File: src/rtl/outerprodrc_pkg.sv
// Shared types and helpers for the rate-coded outer-product accumulator.
// State enum, width derivation, bit reversal and saturation.
package outerprodrc_pkg;

  typedef enum logic [1:0] {
    IDLE,
    RUN,
    DONE
  } state_t;

  function automatic int clog2(input int v);
    int r;
    r = 0;
    for (int i = 0; i < 31; i++)
      if ((1 << i) < v) r = i + 1;
    return r;
  endfunction

  // Reverse the low m bits of v.
  function automatic logic [31:0] bitrev(
    input logic [31:0] v,
    input int m
  );
    logic [31:0] r;
    for (int i = 0; i < 32; i++) r[i] = v[31-i];
    return r >> (32 - m);
  endfunction

  function automatic int accw(input int bw, input int hidden);
    return (bw - 1) + clog2(hidden) + 2;
  endfunction

  function automatic logic signed [31:0] saturate(
    input logic signed [31:0] v,
    input int w
  );
    logic signed [31:0] hi;
    logic signed [31:0] lo;
    hi = (32'sd1 <<< (w - 1)) - 32'sd1;
    lo = -(32'sd1 <<< (w - 1));
    if (v > hi) return hi;
    if (v < lo) return lo;
    return v;
  endfunction

endpackage

File: src/rtl/outerprodrc_acc_pe.sv
// One output cell: signed popcount of HIDDEN product bits,
// wide accumulator and saturated view of the running sum.
module outerprodrc_acc_pe
  import outerprodrc_pkg::*;
#(
  parameter int HIDDEN      = 4,
  parameter int ACCW        = 8,
  parameter int OUTBITWIDTH = 12
) (
  input  logic                   clk,
  input  logic                   clr,
  input  logic                   en,
  input  logic [HIDDEN-1:0]      hit,
  input  logic [HIDDEN-1:0]      neg,
  output logic [OUTBITWIDTH-1:0] q
);

  localparam int DW = clog2(HIDDEN) + 2;
  localparam logic signed [DW-1:0] ONE = DW'(1);

  logic signed [DW-1:0]   delta;
  logic signed [ACCW-1:0] acc;

  always_comb begin
    delta = '0;
    for (int k = 0; k < HIDDEN; k++)
      if (hit[k]) delta = neg[k] ? delta - ONE : delta + ONE;
  end

  always_ff @(posedge clk) begin
    if (clr) acc <= '0;
    else if (en) acc <= acc + ACCW'(delta);
  end

  assign q = OUTBITWIDTH'(saturate(32'(acc), OUTBITWIDTH));

endmodule

File: src/rtl/outerprodrc_acc.sv
// Rate-coded signed outer-product tile: FSM, stream counter,
// operand registers, comparators and result register.
module outerprodrc_acc
  import outerprodrc_pkg::*;
#(
  parameter int ROWNUM      = 4,
  parameter int COLNUM      = 4,
  parameter int HIDDEN      = 4,
  parameter int BITWIDTH    = 8,
  parameter int OUTBITWIDTH = 12
) (
  input  logic                                iClk,
  input  logic                                iRst,
  input  logic                                iEn,
  input  logic                                iClr,
  input  logic                                iValid,
  output logic                                oReady,
  input  logic [HIDDEN*ROWNUM*BITWIDTH-1:0]   iData0,
  input  logic [HIDDEN*COLNUM*BITWIDTH-1:0]   iData1,
  output logic                                oValid,
  input  logic                                iReady,
  output logic [ROWNUM*COLNUM*OUTBITWIDTH-1:0] oData
);

  localparam int M    = BITWIDTH - 1;
  localparam int ACCW = accw(BITWIDTH, HIDDEN);
  localparam logic [M-1:0] TLAST = '1;

  state_t state, nstate;
  logic [M-1:0] t, trev;
  logic [HIDDEN*ROWNUM*BITWIDTH-1:0] d0;
  logic [HIDDEN*COLNUM*BITWIDTH-1:0] d1;
  logic [ROWNUM*COLNUM*OUTBITWIDTH-1:0] res;
  logic accept, step, last, ack, cap;
  logic pe_clr;

  always_comb begin
    nstate = state;
    accept = 1'b0;
    step   = 1'b0;
    last   = 1'b0;
    ack    = 1'b0;
    unique case (state)
      IDLE: if (iValid) begin
        accept = 1'b1;
        nstate = RUN;
      end
      RUN: if (iEn) begin
        step = 1'b1;
        if (t == TLAST) begin
          last   = 1'b1;
          nstate = DONE;
        end
      end
      DONE: if (oValid && iReady) begin
        ack    = 1'b1;
        nstate = IDLE;
      end
      default: nstate = IDLE;
    endcase
    if (iClr) begin
      nstate = IDLE;
      accept = 1'b0;
      step   = 1'b0;
      last   = 1'b0;
      ack    = 1'b0;
    end
  end

  // The final step lands in the PEs on the same edge as the move to
  // DONE, so the result is captured one cycle later via cap.
  always_ff @(posedge iClk) begin
    if (iRst) begin
      state  <= IDLE;
      t      <= '0;
      d0     <= '0;
      d1     <= '0;
      cap    <= 1'b0;
      oValid <= 1'b0;
      oData  <= '0;
    end else begin
      state <= nstate;
      if (iClr) begin
        t      <= '0;
        cap    <= 1'b0;
        oValid <= 1'b0;
      end else begin
        cap <= last;
        if (accept) begin
          d0 <= iData0;
          d1 <= iData1;
          t  <= '0;
        end else if (step) begin
          t <= t + 1'b1;
        end
        if (cap) begin
          oData  <= res;
          oValid <= 1'b1;
        end else if (ack) begin
          oValid <= 1'b0;
        end
      end
    end
  end

  assign oReady = (state == IDLE);
  assign trev   = M'(bitrev(32'(t), M));
  assign pe_clr = iRst | iClr | accept;

  logic [HIDDEN-1:0] rb [ROWNUM];
  logic [HIDDEN-1:0] rs [ROWNUM];
  logic [HIDDEN-1:0] cb [COLNUM];
  logic [HIDDEN-1:0] cs [COLNUM];

  for (genvar k = 0; k < HIDDEN; k++) begin : g_k
    for (genvar i = 0; i < ROWNUM; i++) begin : g_r
      localparam int B = (k * ROWNUM + i) * BITWIDTH;
      assign rb[i][k] = d0[B +: M] > t;
      assign rs[i][k] = d0[B + M];
    end
    for (genvar j = 0; j < COLNUM; j++) begin : g_c
      localparam int B = (k * COLNUM + j) * BITWIDTH;
      assign cb[j][k] = d1[B +: M] > trev;
      assign cs[j][k] = d1[B + M];
    end
  end

  for (genvar i = 0; i < ROWNUM; i++) begin : g_i
    for (genvar j = 0; j < COLNUM; j++) begin : g_j
      outerprodrc_acc_pe #(
        .HIDDEN     (HIDDEN),
        .ACCW       (ACCW),
        .OUTBITWIDTH(OUTBITWIDTH)
      ) u_pe (
        .clk(iClk),
        .clr(pe_clr),
        .en (step),
        .hit(rb[i] & cb[j]),
        .neg(rs[i] ^ cs[j]),
        .q  (res[(i*COLNUM+j)*OUTBITWIDTH +: OUTBITWIDTH])
      );
    end
  end

endmodule

File: config.mk
export PLATFORM = ihp-sg13g2
export DESIGN_NAME = outerprodrc_acc
export DESIGN_NICKNAME = d
export VERILOG_FILES = /design/src/rtl/outerprodrc_pkg.sv /design/src/rtl/outerprodrc_acc_pe.sv /design/src/rtl/outerprodrc_acc.sv
export SDC_FILE = /design/constraint.sdc
export NUM_CORES = 2
export LEC_CHECK = 0
export BUFFER_PORTS_ARGS = -buffer_cell sg13g2_buf_2
export CELL_PAD_IN_SITES_DETAIL_PLACEMENT = 0
export CELL_PAD_IN_SITES_GLOBAL_PLACEMENT = 1
export CORE_MARGIN = 18
export CORE_UTILIZATION = 51
export DETAILED_ROUTE_END_ITERATION = 7
export HOLD_SLACK_MARGIN = 0.05
export PLACE_DENSITY = 0.86
export SLEW_MARGIN = 20
export SYNTH_ARGS = -nofsm -noshare
export SYNTH_HDL_FRONTEND = slang
export SYNTH_SLANG_ARGS = --single-unit
File: constraint.sdc
create_clock -name iClk -period 4.7 [get_ports iClk]
set_input_delay 0.94 -clock iClk [delete_from_list [all_inputs] [get_ports iClk]]
set_output_delay 0.94 -clock iClk [all_outputs]
set_load 0.005 [all_outputs]
==> results.txt <==
CTS tree = done
core footprint = 156000 µm²
pins over their fanout limit = 1
All-Layer GR Usage = 12.6%
DRT Pass-1 Iters = 5
multi-input logic area = 42300 µm²
Worst R2R End = g_i[0].g_j[1].u_pe.acc[8]
Critical Path Sink = g_i[0].g_j[1].u_pe.acc[8]
Routability Congestion = 0.567
fin nets = 6997
status = finished with violations
ant diodes = 0
worst reg-to-reg setup slack = 0.62 ns
IO Port Bufs = 455
drt wl/cell = 28.2 µm
vias in the first global route = 41.1k
Power, Total = 14.0 mW
top-area cell type share of the netlist area = 37.6%
Max-cap violations = 0
std cell rows = 104
Vias/cell = 6.15
leading area contributor after synthesis = dfrbpq_1
antenna violation net count after detailed routing = 0
Distinct cells, synth = 41
Max Buffers Root-to-Sink = 3
antenna violations before repair = 1
Max FO, Critical Path = 8
Clock Latency Late Sink = 0.36 ns
Post-DP Area = 85500 µm²
cts hold-fix bufs = 0
CP Launch Type = register
Crit. End Element = register
DRT iter0 DRCs = 2464
Fin. Hold Viols = 0
detailed-route via count = 41.5k
H-tree depth = 4
worst min-delay path class = register to register
reg2reg path depth = 18
CTS sink cnt = 619
area growth from synthesis to layout = 11.6%
Pwr Density = 156 nW/µm²
tap cell count = 0
synthesis warning total = 1
setup TNS = 0 ns
worst reg2reg path startpoint = t[6]
final setup fails = 0
period utilization = 86.8%
Setup Skew = 0.0151 ns
Top FF cell, synth = dfrbpq_1
Worst-path clk slew = 0.03 ns
cell count after synthesis = 5876
Design Area, Final = 90000 µm²
unrepaired setup endpoints after global routing = no
Cell Count, Final, Fillers Out = 6738
WS Path Type = register to register
final hold slack = 0.294 ns
HPWL after detailed placement = 155 mm
Top Ports = 456
Worst Tran Pin Value = 0.860 ns
Overflow after GRT = 0
Syn Area/Cell = 13.7 µm²
crit path launch = t[6]
PostCTS Resize Cnt = 0
Lkg Pwr = 4490 nW
cell area after synthesis = 80600 µm²
Die X = 434 µm
Slew HR = 65.7%
Root Driver = buf_16
Seq/Total Area, Yosys = 37.6%
share of cells above drive strength 1 = 9.14%
die area = 188000 µm²
storage element area = 30300 µm²
WL final = 190 mm
total CTS buffers = 95
final worst path period need = 4.08 ns
largest net degree at the start of global routing = 17
die height = 434 µm
top post-synthesis cells by area = dfrbpq_1 38%, nand2_1 9.6%, a21oi_1 7.2%
worst path arrival time = 4.29 ns
min-delay src = oData[15]
peak supply drop = 9.25 mV
DRC errors left = 0
Initial Utilization = 51.7%
failing checks = max-fanout violations
FILL cells = 8859
first-pass GRT wire length = 284 mm
placed insts = 6638
fin. max-slew vios = 0
synthesis-stage register bit count = 619
Setup Buffers After CTS = 0
Req. time, crit path = 4.91 ns
highest clock rate = 245 MHz
metal layers:
layer | vias up | track usage [%] | wire length [µm]
Metal1 | 21300 | - | -
Metal4 | 28 | 0.438 | 8540
Metal5 | - | 0.0215 | 230
Metal3 | 1238 | 21.9 | 90700
Metal2 | 18900 | 28.9 | 90700
stage by stage:
| stage | setup slack [ns] | util, % |
|---|---|---|
| 6_report | 0.621 | 57.7 |
| 5_1_grt | 0.312 | 57.7 |
| 4_1_cts | 0.667 | 57.7 |
| 3_5_place_dp | 0.696 | 54.8 |
| 3_3_place_gp | 0.805 | 54.8 |
| 2_1_floorplan | 1.92 | - |
state kept, by name, indices dropped and copies added, names as in the netlist:
signal and flops:
cap 1, d1 128, d0 128, g_i.g_j.u_pe.acc 176, oData 176, oValid 1, state 2, t 7
cell families after synthesis:
family	synth area share, %
flops	37.6
simple gates	29.0
compound gates	15.0
buf+inv	9.93
xor+xnor	5.42
other cells	0.00900
mux	2.96
layout by cell type (no fill, tap or decap), types with 10 or more instances in the layout:
| cell | Yosys | final |
|---|---|---|
| xnor2_1 | 201 | 201 |
| or3_1 | 60 | 60 |
| nand3b_1 | 55 | 55 |
| or4_1 | 34 | 34 |
| a221oi_1 | 122 | 122 |
| xor2_1 | 100 | 100 |
| nand2_1 | 1070 | 1070 |
| nand2b_1 | 199 | 199 |
| a22oi_1 | 92 | 92 |
| buf_2 | 109 | 462 |
| tiehi | 1 | 619 |
| nor4_2 | 12 | 12 |
| and3_1 | 56 | 56 |
| nor4_1 | 76 | 76 |
| and4_1 | 36 | 36 |
| inv_1 | 136 | 138 |
| a21o_1 | 74 | 74 |
| nand3_1 | 189 | 189 |
| nor2b_1 | 91 | 91 |
| or2_1 | 45 | 45 |
| a21oi_1 | 644 | 644 |
| dfrbpq_1 | 619 | 619 |
| mux2_1 | 121 | 121 |
| buf_1 | 576 | 475 |
| nor2_1 | 357 | 357 |
| a21oi_2 | 13 | 13 |
| nor3_2 | 10 | 10 |
| nor3_1 | 135 | 135 |
| buf_16 | 5 | 97 |
| o21ai_1 | 262 | 262 |
| and2_1 | 124 | 124 |
| nand4_1 | 123 | 123 |
Yosys cell counts, types with 109 or more instances:
master / number
and2_1: 124
o21ai_1: 262
nand2b_1: 199
nor2_1: 357
buf_2: 109
dfrbpq_1: 619
nand3_1: 189
a221oi_1: 122
xnor2_1: 201
nand2_1: 1070
buf_1: 576
inv_1: 136
a21oi_1: 644
mux2_1: 121
nand4_1: 123
nor3_1: 135
report_power, final:
group	internal (mW)	total [mW]	switching, mW
Combinational	0.714	2.03	1.31
Clock	3.01	4.65	1.63
Sequential	7.26	7.34	0.0753
worst max-delay path, cell delays in order (launching register included):
cell	delay, ns
dfrbpq_1	0.28
buf_1	0.28
buf_1	0.16
nor2b_1	0.07
a221oi_1	0.14
a221oi_1	0.16
o21ai_1	0.41
a21oi_1	0.35
nand4_1	0.11
nand3_1	0.10
nor4_1	0.32
buf_1	0.29
xnor2_1	0.13
a221oi_1	0.24
nand3_1	0.26
a21o_1	0.26
or3_1	0.18
and3_1	0.09
nor3_1	0.10
final cells by class:
| class | count | area share (%) |
|---|---|---|
| multi-input cells | 4321 | 47.0 |
| tie cells | 619 | 4.99 |
| clock inverters | 2 | 0.0121 |
| flip-flops and latches | 619 | 33.7 |
| inverters | 142 | 0.875 |
| repair buffers | 937 | 8.49 |
| clock buffers | 98 | 4.92 |
worst min path at each step:
stage	endpoint	slack, ns	cells after the start
after floorplan	oValid	0.27	2
after global routing	d0[125]	0.31	2
final	oData[15]	0.29	2
after CTS	oData[141]	0.30	2
after global placement	state[0]	0.28	1
after detailed placement	oData[141]	0.29	2
No activity file was read; power rests on OpenSTA's default activity.
